File: src/rtl/ex_stage_pipeline.sv
`default_nettype none
// ============================================================================
// Module   : ex_stage_pipeline
// Purpose  : Execute-stage wrapper placed between decode and memory. Captures
//            decoded ops in an ID/EX latch, resolves operand forwarding, drives
//            the external combinational ALU, and registers the ALU result in
//            an EX/MEM latch behind a valid/ready handshake.
//            Throughput: one op per cycle. Latency: 2 cycles.
// Ports    :
//   clk, rst                    clock (rising edge), async active-high reset
//   id_valid / id_ready         decode handshake
//   id_rs1_addr, id_rs2_addr,
//   id_rd_addr                  register indices of the decoded op
//   id_rs1_data, id_rs2_data    register-file read data
//   id_imm, id_use_imm          immediate and operand-B select
//   id_alu_op, id_reg_write     ALU opcode and destination write enable
//   flush                       synchronous kill of the ID/EX latch
//   mem_fwd_*, wb_fwd_*         forwarding sources from MEM and WB
//   alu_a, alu_b, alu_op        operands/opcode to the ALU
//   alu_result                  combinational ALU output
//   ex_valid / ex_ready         downstream handshake
//   ex_result, ex_rd_addr,
//   ex_reg_write                registered EX/MEM payload
// Revision : 1.0 - initial release
// ============================================================================
module ex_stage_pipeline #(
  parameter int XLEN       = 64,
  parameter int REG_ADDR_W = 5,
  parameter int ALU_OP_W   = 4
) (
  input  logic                  clk,
  input  logic                  rst,
  // decode side
  input  logic                  id_valid,
  output logic                  id_ready,
  input  logic [REG_ADDR_W-1:0] id_rs1_addr,
  input  logic [REG_ADDR_W-1:0] id_rs2_addr,
  input  logic [REG_ADDR_W-1:0] id_rd_addr,
  input  logic [XLEN-1:0]       id_rs1_data,
  input  logic [XLEN-1:0]       id_rs2_data,
  input  logic [XLEN-1:0]       id_imm,
  input  logic                  id_use_imm,
  input  logic [ALU_OP_W-1:0]   id_alu_op,
  input  logic                  id_reg_write,
  input  logic                  flush,
  // forwarding sources
  input  logic                  mem_fwd_valid,
  input  logic [REG_ADDR_W-1:0] mem_fwd_rd,
  input  logic [XLEN-1:0]       mem_fwd_data,
  input  logic                  wb_fwd_valid,
  input  logic [REG_ADDR_W-1:0] wb_fwd_rd,
  input  logic [XLEN-1:0]       wb_fwd_data,
  // ALU interface
  output logic [XLEN-1:0]       alu_a,
  output logic [XLEN-1:0]       alu_b,
  output logic [ALU_OP_W-1:0]   alu_op,
  input  logic [XLEN-1:0]       alu_result,
  // memory side
  output logic                  ex_valid,
  input  logic                  ex_ready,
  output logic [XLEN-1:0]       ex_result,
  output logic [REG_ADDR_W-1:0] ex_rd_addr,
  output logic                  ex_reg_write
);

  // --------------------------------------------------------------------------
  // ID/EX latch
  // --------------------------------------------------------------------------
  logic                  r_s1_valid;
  logic [REG_ADDR_W-1:0] r_s1_rs1_addr;
  logic [REG_ADDR_W-1:0] r_s1_rs2_addr;
  logic [REG_ADDR_W-1:0] r_s1_rd_addr;
  logic [XLEN-1:0]       r_s1_rs1_data;
  logic [XLEN-1:0]       r_s1_rs2_data;
  logic [XLEN-1:0]       r_s1_imm;
  logic                  r_s1_use_imm;
  logic [ALU_OP_W-1:0]   r_s1_alu_op;
  logic                  r_s1_reg_write;

  // --------------------------------------------------------------------------
  // EX/MEM latch
  // --------------------------------------------------------------------------
  logic                  r_ex_valid;
  logic [XLEN-1:0]       r_ex_result;
  logic [REG_ADDR_W-1:0] r_ex_rd_addr;
  logic                  r_ex_reg_write;

  // --------------------------------------------------------------------------
  // Handshake
  // --------------------------------------------------------------------------
  logic w_advance;
  logic w_accept;
  logic w_id_ready;

  // Flush suppresses advance so a killed op can never reach EX/MEM.
  assign w_advance  = r_s1_valid & (~r_ex_valid | ex_ready) & ~flush;
  assign w_id_ready = ~flush & (~r_s1_valid | w_advance);
  assign w_accept   = id_valid & w_id_ready;

  // --------------------------------------------------------------------------
  // Operand forwarding: EX/MEM > MEM > WB > latched data. x0 never forwards.
  // --------------------------------------------------------------------------
  logic [XLEN-1:0] w_fwd_rs1;
  logic [XLEN-1:0] w_fwd_rs2;

  always_comb begin
    w_fwd_rs1 = r_s1_rs1_data;
    if (r_s1_rs1_addr != '0) begin
      if (r_ex_valid && r_ex_reg_write && (r_ex_rd_addr == r_s1_rs1_addr))
        w_fwd_rs1 = r_ex_result;
      else if (mem_fwd_valid && (mem_fwd_rd == r_s1_rs1_addr))
        w_fwd_rs1 = mem_fwd_data;
      else if (wb_fwd_valid && (wb_fwd_rd == r_s1_rs1_addr))
        w_fwd_rs1 = wb_fwd_data;
    end
  end

  always_comb begin
    w_fwd_rs2 = r_s1_rs2_data;
    if (r_s1_rs2_addr != '0) begin
      if (r_ex_valid && r_ex_reg_write && (r_ex_rd_addr == r_s1_rs2_addr))
        w_fwd_rs2 = r_ex_result;
      else if (mem_fwd_valid && (mem_fwd_rd == r_s1_rs2_addr))
        w_fwd_rs2 = mem_fwd_data;
      else if (wb_fwd_valid && (wb_fwd_rd == r_s1_rs2_addr))
        w_fwd_rs2 = wb_fwd_data;
    end
  end

  // --------------------------------------------------------------------------
  // ID/EX latch update
  // --------------------------------------------------------------------------
  always_ff @(posedge clk or posedge rst) begin
    if (rst) begin
      r_s1_valid     <= 1'b0;
      r_s1_rs1_addr  <= '0;
      r_s1_rs2_addr  <= '0;
      r_s1_rd_addr   <= '0;
      r_s1_rs1_data  <= '0;
      r_s1_rs2_data  <= '0;
      r_s1_imm       <= '0;
      r_s1_use_imm   <= 1'b0;
      r_s1_alu_op    <= '0;
      r_s1_reg_write <= 1'b0;
    end else if (flush) begin
      r_s1_valid <= 1'b0;
    end else if (w_accept) begin
      r_s1_valid     <= 1'b1;
      r_s1_rs1_addr  <= id_rs1_addr;
      r_s1_rs2_addr  <= id_rs2_addr;
      r_s1_rd_addr   <= id_rd_addr;
      r_s1_rs1_data  <= id_rs1_data;
      r_s1_rs2_data  <= id_rs2_data;
      r_s1_imm       <= id_imm;
      r_s1_use_imm   <= id_use_imm;
      r_s1_alu_op    <= id_alu_op;
      r_s1_reg_write <= id_reg_write;
    end else if (w_advance) begin
      r_s1_valid <= 1'b0;
    end else if (r_s1_valid) begin
      // Stalled: capture forwarded operands so a producer that retires from
      // MEM/WB during the stall is not lost once it stops being forwarded.
      r_s1_rs1_data <= w_fwd_rs1;
      r_s1_rs2_data <= w_fwd_rs2;
    end
  end

  // --------------------------------------------------------------------------
  // EX/MEM latch update
  // --------------------------------------------------------------------------
  always_ff @(posedge clk or posedge rst) begin
    if (rst) begin
      r_ex_valid     <= 1'b0;
      r_ex_result    <= '0;
      r_ex_rd_addr   <= '0;
      r_ex_reg_write <= 1'b0;
    end else if (w_advance) begin
      r_ex_valid     <= 1'b1;
      r_ex_result    <= alu_result;
      r_ex_rd_addr   <= r_s1_rd_addr;
      r_ex_reg_write <= r_s1_reg_write;
    end else if (ex_ready) begin
      r_ex_valid <= 1'b0;
    end
  end

  // --------------------------------------------------------------------------
  // Outputs
  // --------------------------------------------------------------------------
  assign id_ready     = w_id_ready;
  assign alu_a        = w_fwd_rs1;
  assign alu_b        = r_s1_use_imm ? r_s1_imm : w_fwd_rs2;
  assign alu_op       = r_s1_alu_op;
  assign ex_valid     = r_ex_valid;
  assign ex_result    = r_ex_result;
  assign ex_rd_addr   = r_ex_rd_addr;
  assign ex_reg_write = r_ex_reg_write;

endmodule
`default_nettype wire

File: config.mk
export PLATFORM = ihp-sg13g2
export DESIGN_NAME = ex_stage_pipeline
export DESIGN_NICKNAME = d
export VERILOG_FILES = /design/src/rtl/ex_stage_pipeline.sv
export SDC_FILE = /design/constraint.sdc
export NUM_CORES = 1
export LEC_CHECK = 0
export ABC_AREA = 0
export CAP_MARGIN = 10
export CORE_ASPECT_RATIO = 0.8
export CORE_UTILIZATION = 40
export DETAILED_ROUTE_END_ITERATION = 10
export DONT_BUFFER_PORTS = 1
export GPL_TIMING_DRIVEN = 0
export PLACE_DENSITY = 0.57
export SYNTH_ARGS = -nofsm -noshare
export SYNTH_HDL_FRONTEND = slang
export SYNTH_SLANG_ARGS = --single-unit
File: constraint.sdc
create_clock -name clk -period 15.9 [get_ports clk]
set_input_delay 0.795 -clock clk [delete_from_list [all_inputs] [get_ports clk]]
set_output_delay 0.795 -clock clk [all_outputs]
set_load 0.02 [all_outputs]
Word level (Yosys, flattened, before mapping)

Cells that the tools add are included.
Widths: inputs -> output; s select.

Input port bits: 422
Logic and storage cells: 64
Bits in registers: 285
Output and inout port bits: 204

Bitwise gates (word level): 9
Reductions and logical operators: 14
Equality and inequality tests: 7
Multiplexer cells: 20

Operators with widths:

| operator           | count |
|---|---|
| $mux 64            | 15 |
| $eq 5x5->1         | 6 |
| $reduce_bool 5->1  | 2 |
| $logic_and 1x1->1  | 7 |
| $mux 1             | 5 |
| $and 1x1->1        | 4 |
| $reduce_bool 2->1  | 2 |
| $not 1->1          | 3 |
| $reduce_and 3->1   | 1 |
| $reduce_bool 3->1  | 1 |
| $ne 2x1->1 const B | 1 |
| $or 1x1->1         | 2 |
| $reduce_and 2->1   | 1 |

Longest topological paths before layout

Gate-level depths: netlist (run 1).

Word-level depth: 9
Gate-level depth with buffers: 11
Gate-level depth less buffers: 6

Worst setup path after synthesis (run 1)

OpenSTA, ideal clock, no wires.

Kind: in2out
From: input wb_fwd_rd[2]
To: output alu_b[11]
Arrival time: 1,901 ps
Stages on the path: 10
Path slack: 13,204 ps
Buffers on the path: 4
Cell sequence: xnor2_1 -> buf_2 -> nand3_1 -> buf_4 -> or2_1 -> buf_8 -> buf_8 -> mux2_1 -> o21ai_1 -> a221oi_1

Cells in the longest elaborated chain, start to end: 7

Ends and longest elaborated chain:

| element           | RTL line | source |
|---|---|---|
| start, declared   | 51       | `input logic [REG_ADDR_W-1:0] wb_fwd_rd,` |
| $eq 5x5->1        | 125      | `else if (wb_fwd_valid && (wb_fwd_rd == r_s1_rs2_addr))` |
| $logic_and 1x1->1 | 125      |  |
| $mux 64           | 125      |  |
| $mux 64           | 123      | `else if (mem_fwd_valid && (mem_fwd_rd == r_s1_rs2_addr))` |
| $mux 64           | 121      | `if (r_ex_valid && r_ex_reg_write && (r_ex_rd_addr == r_s1_rs2_addr))` |
| $mux 64           | 120      | `if (r_s1_rs2_addr != '0) begin` |
| $mux 64           | 192      | `assign alu_b = r_s1_use_imm ? r_s1_imm : w_fwd_rs2;` |
| end, declared     | 55       | `output logic [XLEN-1:0] alu_b,` |

No other way between the ends.

Worst setup path in the final report (run 1)

From: register r_s1_rs2_addr[3]
To: output alu_b[27]

Cells in the longest elaborated chain, start to end: 7
Elaborated cells between the ends (all ways): 12

Ends and longest elaborated chain:

| element                | RTL line | source |
|---|---|---|
| start, declared        | 71       | `logic [REG_ADDR_W-1:0] r_s1_rs2_addr;` |
| start signal, assigned | 150      | `r_s1_rs2_addr <= id_rs2_addr;` |
| $eq 5x5->1             | 125      |  |
| $logic_and 1x1->1      | 125      |  |
| $mux 64                | 125      |  |
| $mux 64                | 123      |  |
| $mux 64                | 121      |  |
| $mux 64 (*)            | 120      |  |
| $mux 64 (*)            | 192      |  |

Mark *: on every way between the ends. The rest lies on a longest branch, timed or not.

==> metrics.md, run 1 <==
| Metric | Value |
|---|---|
| WP data required | `15.11 ns` |
| Initial Util | `40.78%` |
| Antenna-violating nets left | `0` |
| Number of buffers created by CTS | `45` |
| Global placement routability congestion | `0.5530` |
| Non-filler instance count after layout | `2813` |
| Post-synthesis compound-gate area fraction | `24.77%` |
| Worst Hold Class | `reg2reg` |
| Setup Crit Path Kind | `reg2out` |
| Utilization after layout | `45.73%` |
| Fraction of the mapped netlist area in simple logic gates | `16.62%` |
| Post-Layout Inst Area | `0.04071 mm^2` |
| Clk Latency, worst-skew pair | `0.29 ns` |
| Syn Std Cell Area | `0.03631 mm^2` |
| Nets | `3228` |
| Relative slew slack | `78.59%` |
| Post-CTS Repair Setup Buffers | `0` |
| Mux share of post-synthesis cell area | `7.747%` |
| DP Worst Slack | `12.46 ns` |
| H-tree depth | `3` |
| Max-fanout violation count | `1` |
| Clk root buf | `buf_16` |
| Largest net degree at the start of global routing | `11` |
| Hold Vio Cnt, Final | `0` |
| Layout fillers | `5458` |
| Die area | `0.1132 mm^2` |
| Setup ws final | `12.25 ns` |
| Largest family of logic cells by synthesized area | `compound AO/OA/AOI/OAI gates` |
| Worst Tran Pin Value | `0.5368 ns` |
| Leak | `3238 nW` |
| Tmin final | `3.650 ns` |
| Hold Path Stages | `2` |
| Layout Skew | `0.01522 ns` |
| Drt drc | `0` |
| Setup violators final | `0` |
| Sequential fraction of the synthesis area | `38.46%` |
| Maximum VDD drop | `749.2 uV` |
| Initial antenna violation count | `0` |
| CTS Buffer Depth | `3` |
| Main flop type after synthesis | `dfrbpq_1` |
| Pins Over Slew Limit | `0` |
| First-pass GRT wire length | `209.8 mm` |
| Syn Nets | `2887` |
| Synth Area per Inst | `14.73 um^2` |
| RSZ-0062 raised after global routing | `false` |
| YS warnings | `1` |
| Worst Path Arrival | `2.85 ns` |
| Number of synthesized register bits | `285` |
| GRT overflow | `0` |
| Count of cell types in the netlist | `29` |
| Max Cap Viol | `0` |
| Total routed wirelength | `155.8 mm` |
| Layout cell share with drive strength beyond 1 | `7.868%` |
| Post-DP HPWL | `130.5 mm` |
| Num tapcells | `0` |
| Status | `finished with violations` |
| Placed instance area | `0.03844 mm^2` |
| PortBufs | `0` |
| Core area | `0.08903 mm^2` |
| Routed vias/inst | `8.047` |
| Die Wd | `371.9 um` |
| Vias in the first global route | `21950` |
| Mapped Cells | `2465` |
| Xor and xnor area share after synthesis | `1.199%` |
| Area grow syn2layout | `12.12%` |
| Worst setup EP type | `primary output` |
| Hold buffer count at CTS | `0` |
| Clock slew at reported path FFs | `0.03 ns` |
| WL/cell | `55.40 um` |
| PostCTS Resize Cnt | `0` |
| All-Layer GR Usage | `17.26%` |
| Violated checks | `max-fanout violations` |
| # clock sinks | `285` |
| First-pass DRT Iterations | `5` |
| Core Rows | `70` |
| Power per standard cell area | `61.13 mW/mm^2` |
| Crit Path Max Fanout | `8` |
| Worst setup SP type | `flip-flop` |
| Initial DRC count | `2818` |
| Ports | `626` |
| Setup TNS Final | `0 ns` |
| Via count | `22640` |
| R2r worst-path depth | `12` |
| Placed cell count | `2758` |
| CTS tree | `built` |
| Final worst-path cycle share | `22.95%` |
| Die Y | `304.5 um` |
| Fmax | `274.0 MHz` |
routing by layer:
layer | global-route usage (%) | routed length, um | vias up | share of wire, %
Metal1 | - | - | 9854 | -
Metal3 | 28.19 | 70010 | 1630 | 45
Metal2 | 39.30 | 69700 | 11050 | 45
Metal5 | 0.4509 | 1731 | - | 1.1
Metal4 | 2.164 | 14400 | 104 | 9.2
cell families (layout without fill, tap and decap cells):
group	Yosys count	in the layout
compound gates	883	883
xor+xnor	30	30
buf+inv	485	829
flops	285	285
mux	155	155
other cells	0	4
simple gates	627	627
synth_stat cells (67+ instances only):
master      n  area (um^2)
a21oi_1   193         1751
a221oi_1  128         1858
a22oi_1   160         1736
and2_1     68        616.9
buf_1     173         1256
buf_2     105        952.6
dfrbpq_1  285        13960
inv_1     147        800.2
mux2_1    155         2812
nand2b_1   67        607.8
nand3_1   132         1198
nor2b_1    97        880.0
nor3_1    112         1016
o21ai_1   402         3647
registers in the layout, summed over array words and instances (netlist names), 5 cells and up:
name	flops
ex_result	64
r_s1_rs1_addr	5
r_s1_rd_addr	5
ex_rd_addr	5
r_s1_rs2_data	64
r_s1_imm	64
r_s1_rs1_data	64
r_s1_rs2_addr	5
report_power, final:
part	internal (mW)	switching (mW)
sequential	1.11	0.0787
clock	0.453	0.250
combinational	0.204	0.388
final timing paths:
kind	from	end	slack [ns]
worst max register to register	ex_rd_addr[3]$_DFFE_PP0P_	r_s1_rs2_data[13]$_DFFE_PP0P_	13.18
worst min register to register	r_s1_imm[27]$_DFFE_PP0P_	r_s1_imm[27]$_DFFE_PP0P_	0.31
worst min-delay path	r_s1_imm[27]$_DFFE_PP0P_	r_s1_imm[27]$_DFFE_PP0P_	0.31
worst max-delay path	r_s1_rs2_addr[3]$_DFFE_PP0P_	alu_b[27]	12.25
min in group asynchronous	rst	r_s1_rs1_data[27]$_DFFE_PP0P_	1.25
max in group asynchronous	rst	r_s1_reg_write$_DFFE_PP0P_	13.81
per-stage QoR:
step / power [mW] / hold slack [ns]
floorplan: 1.586 / 0.2790
global placement: 1.758 / 0.2953
detailed placement: 1.776 / 0.2979
CTS: 2.468 / 0.3061
global route: 2.561 / 0.3221
finish: 2.489 / 0.3139
final cells by class:
class | count | area, um^2 | area share [%]
diodes | 4 | 21.77 | 0.05348
plain buffers | 338 | 3270 | 8.031
clock buffers | 50 | 2246 | 5.517
inverters | 147 | 800.2 | 1.965
multi-input cells | 1695 | 18280 | 44.90
flip-flops and latches | 285 | 13960 | 34.29
repair buffers | 294 | 2134 | 5.241
worst max-delay path: stages (launching register included):
cell	delay (ns)
dfrbpq_1	0.18
buf_8	0.09
nor4_2	0.14
nand2b_1	0.14
buf_4	0.14
buf_1	0.24
nand2b_1	0.09
buf_4	0.14
buf_1	0.37
buf_1	0.19
buf_1	0.30
a21oi_1	0.09
a221oi_1	0.47
cells in the final DEF (no fill, tap or decap):
master / count
nand2_1: 52
o21ai_1: 402
buf_16: 49
nor4_2: 4
a22oi_1: 160
and2_1: 68
buf_4: 39
buf_2: 105
nor4_1: 3
xnor2_1: 14
a21oi_1: 193
nand4_1: 18
xor2_1: 16
mux2_1: 155
and3_2: 2
inv_1: 147
or2_1: 2
a221oi_1: 128
dfrbpq_1: 285
and3_1: 16
or4_1: 1
nor3_1: 112
nor2b_1: 97
antennanp: 4
buf_8: 22
buf_1: 467
nor2_1: 1
nand2b_1: 67
nand3b_1: 1
nand3_1: 132
and4_1: 51
(Power assumes the default switching activity.)
==> inputs of run 2 (changes only) <==
==> constraint.sdc (replaced) <==
create_clock -name clk -period 3.8 [get_ports clk]
set_input_delay 0.19 -clock clk [delete_from_list [all_inputs] [get_ports clk]]
set_output_delay 0.19 -clock clk [all_outputs]
set_load 0.02 [all_outputs]
==> metrics.md, run 2 (synthesis results as in run 1) <==
| Metric | Value |
|---|---|
| Status | `finished, final reports clean` |
| Clk Latency, worst-skew pair | `0.29 ns (about the same)` |
| Worst setup SP type | `flip-flop` |
| Commonest non-fill, non-tap cell in the layout | `buf_1` |
| Setup Crit Path Kind | `reg2out` |
| First-pass GRT wire length | `213.2 mm (+1.6%)` |
| Num tapcells | `0 (unchanged)` |
| Nets | `3381 (+4.7%)` |
| WP data required | `3.61 ns (-11.50 ns)` |
| WL/cell | `53.47 um (-3.5%)` |
| Area grow syn2layout | `18.92%` |
| Tmin final | `3.049 ns` |
| Drt drc | `0 (unchanged)` |
| First-pass DRT Iterations | `5 (unchanged)` |
| Fmax | `328.0 MHz` |
| Combinational share of power | `24.6% (+0.8 points)` |
| Final worst-path cycle share | `80.23%` |
| Ports | `626 (unchanged)` |
| Clk root buf | `buf_16` |
| Relative slew slack | `77.52% (-1.1 points)` |
| Die Y | `304.5 um (unchanged)` |
| # clock sinks | `285 (unchanged)` |
| Pins Over Slew Limit | `0 (unchanged)` |
| GRT overflow | `0 (unchanged)` |
| Worst setup EP type | `primary output` |
| Post-CTS Repair Setup Buffers | `0 (unchanged)` |
| Die Wd | `371.9 um (unchanged)` |
| CTS Buffer Depth | `3 (unchanged)` |
| Layout cell share with drive strength beyond 1 | `7.495% (-0.37 points)` |
| Die area | `0.1132 mm^2 (unchanged)` |
| Max Cap Viol | `0 (unchanged)` |
| Setup ws final | `0.7511 ns (-11.50 ns)` |
| Clock power frac | `28.0% (-0.3 points)` |
| Antenna cells | `0 (-4)` |
| DP Worst Slack | `1.048 ns (-11.41 ns)` |
| Maximum VDD drop | `5218 uV (+600%)` |
| Sw Pwr | `3.041 mW (+320%)` |
| Hold Slack | `0.04560 ns (-0.2683 ns)` |
| Initial DRC count | `2798 (-0.71%)` |
| PortBufs | `0 (unchanged)` |
| Via count | `23440 (+3.6%)` |
| Number of buffers created by CTS | `45 (unchanged)` |
| Initial Util | `40.78% (unchanged)` |
| Routed vias/inst | `7.914 (-1.7%)` |
| Largest net degree at the start of global routing | `9 (-2)` |
| Antenna-violating nets left | `0 (unchanged)` |
| Clock slew at reported path FFs | `0.03 ns (about the same)` |
| PostCTS Resize Cnt | `0 (unchanged)` |
| Global placement routability congestion | `0.5525 (about the same)` |
| R2R setup slack | `1.01 ns (-12.17 ns)` |
| Utilization after layout | `48.50% (+2.8 points)` |
| Layout Skew | `0.01322 ns (-0.001998 ns)` |
| All-Layer GR Usage | `17.54% (+0.28 points)` |
| Overall Power | `10.53 mW (+320%)` |
| Sw Share | `28.87% (+0.097 points)` |
| Leak | `3160 nW (-2.4%)` |
| Worst Tran Pin Value | `0.5637 ns (+0.02682 ns)` |
| Core area | `0.08903 mm^2 (unchanged)` |
| Power per standard cell area | `243.9 mW/mm^2 (+300%)` |
| Worst Hold Class | `in2reg` |
| Placed cell count | `2760 (+0.073%)` |
| Total routed wirelength | `158.4 mm (+1.6%)` |
| CTS tree | `built` |
| Reg power frac | `47.4% (-0.5 points)` |
| RSZ-0062 raised after global routing | `false` |
| Initial antenna violation count | `0 (unchanged)` |
| Max-fanout violation count | `0 (-1)` |
| Internal power | `7.487 mW (+320%)` |
| Commonest non-fill, non-tap cells in the layout | `468 x buf_1, 402 x o21ai_1, 285 x dfrbpq_1` |
| Core Rows | `70 (unchanged)` |
| Worst Path Arrival | `2.86 ns (about the same)` |
| Vias in the first global route | `22320 (+1.7%)` |
| Hold Vio Cnt, Final | `0 (unchanged)` |
| Non-filler instance count after layout | `2962 (+5.3%)` |
| Crit Path Max Fanout | `8 (unchanged)` |
| H-tree depth | `3 (unchanged)` |
| Layout fillers | `5208 (-4.6%)` |
| Setup violators final | `0 (unchanged)` |
| Post-DP HPWL | `131.4 mm (+0.67%)` |
[run 2: cell count changes in the layout (fill, tap and decap cells not counted)]
cell / previous run / this run
antennanp: 4 / 0
buf_1: 467 / 468
dlygate4sd3_1: 0 / 152
inv_1: 147 / 146
inv_2: 0 / 1
[run 2: worst max-delay path, stage by stage, from the launching register on]
cell,delay [ns]
dfrbpq_1,0.18
buf_8,0.09
nor4_2,0.13
nand2b_1,0.14
buf_4,0.13
buf_1,0.24
nand2b_1,0.10
buf_4,0.15
buf_1,0.34
buf_1,0.20
buf_1,0.28
a21oi_1,0.08
nor2b_1,0.10
nor3_1,0.40
[run 2: worst paths after layout]
kind | start | endpoint | cells past startpoint
min reg2reg | r_s1_imm[47]$_DFFE_PP0P_ | r_s1_imm[47]$_DFFE_PP0P_ | 2
min | id_rs1_data[37] | r_s1_rs1_data[37]$_DFFE_PP0P_ | 2
max reg2reg | ex_rd_addr[3]$_DFFE_PP0P_ | r_s1_rs2_data[13]$_DFFE_PP0P_ | 12
min in group asynchronous | rst | r_s1_imm[6]$_DFFE_PP0P_ | 2
max | r_s1_rs2_addr[2]$_DFFE_PP0P_ | alu_b[60] | 13
max in group asynchronous | rst | ex_result[42]$_DFFE_PP0P_ | 7
[run 2: metal layers]
layer   routed length [um]  track usage [%]  vias up
Metal5                2224           0.5417        -
Metal2               71310            40.79    11390
Metal4               14860            1.769      139
Metal3               69970            28.22     1769
Metal1                   -                -    10150
[run 2: power groups by stage]
stage / clock, mW / sequential [mW] / combinational, mW
floorplan: 0 / 4.95 / 1.64
global placement: 0 / 5.05 / 2.24
detailed placement: 0 / 5.01 / 2.42
CTS: 2.91 / 4.98 / 2.53
global route: 3.04 / 5.03 / 2.77
finish: 2.95 / 4.99 / 2.59
[run 2: area by class of cell]
cell class | count | area [um^2] | share of cell area, %
timing repair buffer | 447 | 4623 | 10.71
inverter | 147 | 802.0 | 1.857
sequential | 285 | 13960 | 32.33
multi-input combinational | 1695 | 18280 | 42.33
clock buffer | 50 | 2246 | 5.202
buffer | 338 | 3270 | 7.572
[run 2: timing repair]
action	4_1_cts	5_1_grt
hold buffers	152	0
endpoints found under the setup margin	0	0
hold endpoints to repair	152	0
[run 2: metrics by stage]
step / TNS, ns / cell area (um^2)
6_report: 0 / 43180
3_5_place_dp: 0 / 38450
4_1_cts: 0 / 43180
3_3_place_gp: -45.22 / 36310
5_1_grt: 0 / 43180
2_1_floorplan: 0 / 36310
==> inputs of run 3 (changes only) <==
--- a/config.mk
+++ b/config.mk
@@ -5,14 +5,14 @@
 export SDC_FILE = /design/constraint.sdc
 export NUM_CORES = 1
 export LEC_CHECK = 0
-export ABC_AREA = 0
+export ABC_AREA = 1
 export CAP_MARGIN = 10
 export CORE_ASPECT_RATIO = 0.8
 export CORE_UTILIZATION = 40
 export DETAILED_ROUTE_END_ITERATION = 10
 export DONT_BUFFER_PORTS = 1
 export GPL_TIMING_DRIVEN = 0
-export PLACE_DENSITY = 0.57
+export PLACE_DENSITY = 0.59
 export SYNTH_ARGS = -nofsm -noshare
 export SYNTH_HDL_FRONTEND = slang
 export SYNTH_SLANG_ARGS = --single-unit
==> constraint.sdc (replaced) <==
create_clock -name clk -period 2.8 [get_ports clk]
set_input_delay 0.14 -clock clk [delete_from_list [all_inputs] [get_ports clk]]
set_output_delay 0.14 -clock clk [all_outputs]
set_load 0.02 [all_outputs]
==> metrics.md, run 3 <==
| Metric | Value |
|---|---|
| Status | `finished, final reports clean` |
| Overall Power | `14.88 mW (+41%)` |
| Initial DRC count | `1538 (-45%)` |
| Fmax | `390.5 MHz` |
| Metal2 wire length | `72.79 mm (+2.1%)` |
| Setup TNS Final | `0 ns (unchanged)` |
| Worst setup path endpoint | `alu_b[48]` |
| Power per standard cell area | `298.7 mW/mm^2 (+22%)` |
| Synth Area per Inst | `13.27 um^2 (-9.9%)` |
| Area grow syn2layout | `16.46%` |
| Layout cell share with drive strength beyond 1 | `24.23% (+17 points)` |
| Commonest non-fill, non-tap cells in the layout | `526 x nand2_1, 462 x nand2_2, 458 x nand3_1` |
| Die area | `0.1312 mm^2 (+16%)` |
| Core area | `0.1063 mm^2 (+19%)` |
| Top-area cell type share of the netlist area | `32.63% (-5.8 points)` |
| Max Cap Viol | `0 (unchanged)` |
| Crit path cell chain | `nand2_2 -> a21oi_1 -> nand3_1 -> nor3_2 -> buf_8 -> buf_4 -> buf_16 -> buf_1 -> a21oi_2 -> nand2_2 -> nand3_1 -> nor2b_2` |
| Pins Over Slew Limit | `0 (unchanged)` |
| Mapped Cells | `3225 (+31%)` |
| Antenna-violating nets left | `0 (unchanged)` |
| Most frequent cell after synthesis | `nand2_1` |
| Worst setup SP type | `flip-flop` |
| CTS tree | `built` |
| Num tapcells | `0 (unchanged)` |
| Post-DP HPWL | `128.1 mm (-2.5%)` |
| First-pass GRT wire length | `209.1 mm (-2.0%)` |
| Stages on the worst setup path | `12 (-1)` |
| CP Launch Point | `ex_valid$_DFFE_PP0P_` |
| Worst Hold Class | `in2reg` |
| PortBufs | `0 (unchanged)` |
| Crit-path slowest cell | `dfrbpq_1` |
| Relative slew slack | `72.32% (-5.2 points)` |
| Worst Path Arrival | `2.42 ns (-0.44 ns)` |
| Vias in the first global route | `23760 (+6.5%)` |
| Number of buffers created by CTS | `45 (unchanged)` |
| All-Layer GR Usage | `14.77% (-2.8 points)` |
| Multi-input logic area | `0.02198 mm^2 (+20%)` |
| Nets | `4137 (+22%)` |
| R2r worst-path depth | `11 (-1)` |
| Layout Skew | `0.01744 ns (+0.004226 ns)` |
| Drt drc | `0 (unchanged)` |
| YS warnings | `1 (unchanged)` |
| First-pass DRT Iterations | `5 (unchanged)` |
| WP data required | `2.66 ns (-0.95 ns)` |
| Final worst-path cycle share | `91.47%` |
| Clock slew at reported path FFs | `0.03 ns (about the same)` |
| Largest stage delay, worst path | `0.33 ns (-0.07 ns)` |
| FF-to-FF Start | `ex_valid$_DFFE_PP0P_` |
| Largest area contributor in the netlist | `dfrbpq_1` |
| Buffers & Inverters on Critical Path | `4 (-3)` |
| Count of cell types in the netlist | `30 (+3.4%)` |
| Hold Vio Cnt, Final | `0 (unchanged)` |
| R2R setup slack | `0.33 ns (-0.68 ns)` |
| Post-synth top cells | `526 x nand2_1, 462 x nand2_2, 458 x nand3_1, 397 x inv_1, 290 x a21oi_1` |
| DR WL Metal4 | `7.851 mm (-47%)` |
| Leak | `3881 nW (+23%)` |
| CP delay by family, top | `buffers and inverters` |
| Die Wd | `400.7 um (+7.7%)` |
| Top Layer Used | `Metal5` |
| WL/cell | `41.06 um (-23%)` |
| Max-fanout violation count | `0 (unchanged)` |
| Syn Nets | `3647 (+26%)` |
| Commonest non-fill, non-tap cell in the layout | `nand2_1` |
| Maximum VDD drop | `6341 uV (+22%)` |
| Register area | `0.01396 mm^2 (unchanged)` |
| Setup Crit Path Kind | `reg2out` |
| RSZ-0062 raised after global routing | `false` |
| Reg-to-reg endpoint | `r_s1_rs2_addr[4]$_DFFE_PP0P_` |
| Setup violators final | `0 (unchanged)` |
| Tmin final | `2.561 ns` |
| Worst Tran Pin Value | `0.6940 ns (+0.1303 ns)` |
| Routed wl Metal3 | `71.71 mm (+2.5%)` |
| Clk root buf | `buf_16` |
| Worst setup EP type | `primary output` |
| H-tree depth | `3 (unchanged)` |
| Ports | `626 (unchanged)` |
| Antenna cells | `0 (unchanged)` |
| Total routed wirelength | `152.7 mm (-3.6%)` |
| # clock sinks | `285 (unchanged)` |
| CTS Buffer Depth | `3 (unchanged)` |
| Layout fillers | `6574 (+26%)` |
| Via count | `23610 (+0.73%)` |
| Core Rows | `77 (+10%)` |
| Largest net degree at the start of global routing | `11 (+2)` |
| Utilization after layout | `46.87% (-1.6 points)` |
| Syn Std Cell Area | `0.04279 mm^2 (+18%)` |
| Synth area leaders | `dfrbpq_1 33%, nand2_2 12%, nand3_1 9.7%` |
| Initial Util | `40.24% (-0.54 points)` |
| Main flop type after synthesis | `dfrbpq_1` |
| Global placement routability congestion | `0.5454 (-1.3%)` |
| Crit Path Max Fanout | `8 (unchanged)` |
| Clk Latency, worst-skew pair | `0.29 ns (about the same)` |
| Die Y | `327.5 um (+7.6%)` |
| Routed vias/inst | `6.350 (-20%)` |
| Sequential fraction of the synthesis area | `32.63% (-5.8 points)` |
| Number of synthesized register bits | `285 (unchanged)` |
| Initial antenna violation count | `1 (+1)` |
| GRT overflow | `0 (unchanged)` |
-- run 3: cell count changes in the layout (fill, tap and decap cells not counted), sizes merged, moves of 128 or more --
cell | before | now
a21oi | 193 | 398
a221oi | 128 | 0
a22oi | 160 | 0
buf | 683 | 554
inv | 147 | 407
nand2 | 52 | 988
nand3 | 132 | 458
nor2 | 1 | 209
o21ai | 402 | 12
-- run 3: where the power goes --
part	switching [mW]	total, mW	internal [mW]
sequential	0.501	6.95	6.45
clock	1.44	4.02	2.57
combinational	2.42	3.91	1.49
total	4.37	14.9	10.5
-- run 3: cells by family (layout without fill, tap and decap cells) --
kind of cell,Yosys count,in the layout,share of synthesized area [%]
xor gates and xnor gates,14,14,0.4749
buffers and inverters,640,1133,16.01
DFF,285,285,32.63
AOI/OAI and AO/OA,410,410,10.07
and+or+nand+nor,1799,1799,37.55
muxes,77,77,3.269
-- run 3: cell type report --
| cell class | instances | share of cell area [%] |
|---|---|---|
| multi-input combinational | 2300 | 44.10 |
| timing repair buffer | 443 | 9.620 |
| sequential | 285 | 28.02 |
| clock buffer | 50 | 4.508 |
| inverter | 407 | 4.501 |
| buffer | 233 | 9.249 |
-- run 3: worst min-delay path: cells and delay by family --
family | cells | cell delay (ns)
AOI/OAI and AO/OA | 1 | 0.06
buffers and inverters | 1 | 0.03
and+or+nand+nor | 2 | 0.08
-- run 3: worst min path at each step --
stage / slack, ns / end / startpoint / cells past startpoint
after global routing: 0.01 / r_s1_rs2_data[23]$_DFFE_PP0P_ / id_rs2_data[23] / 4
after global placement: 0.23 / r_s1_valid$_DFFE_PP0P_ / flush / 1
after floorplan: 0.21 / r_s1_valid$_DFFE_PP0P_ / flush / 1
final: 0.05 / r_s1_rs2_data[63]$_DFFE_PP0P_ / id_rs2_data[63] / 4
after CTS: 0.00001 / r_s1_rs1_data[7]$_DFFE_PP0P_ / id_rs1_data[7] / 4
after detailed placement: 0.23 / r_s1_valid$_DFFE_PP0P_ / flush / 1
-- run 3: metrics by stage --
step,cell area [um^2],setup slack (ns),hold WS [ns],std cells
after floorplan,42790,0.02148,0.2094,3225
after global placement,42790,-1.459,0.2292,3225
after detailed placement,44750,-0.1089,0.2300,3495
after CTS,49790,0.02457,0.00001321,3715
after global routing,49830,0.01215,0.009970,3718
final,49830,0.2389,0.05242,3718
-- run 3: per-layer routing --
layer	up-vias	track usage [%]
Metal1	11360	-
Metal2	11390	33.89
Metal3	833	25.31
Metal4	33	0.5686
Metal5	-	0.03386
-- run 3: what timing repair did --
action,in CTS,in global routing
resized for setup,4,3
setup buffers,0,2
hold endpoints to repair,169,0
pin swaps,0,1
endpoints found under the setup margin,133,29
hold buffers,170,0
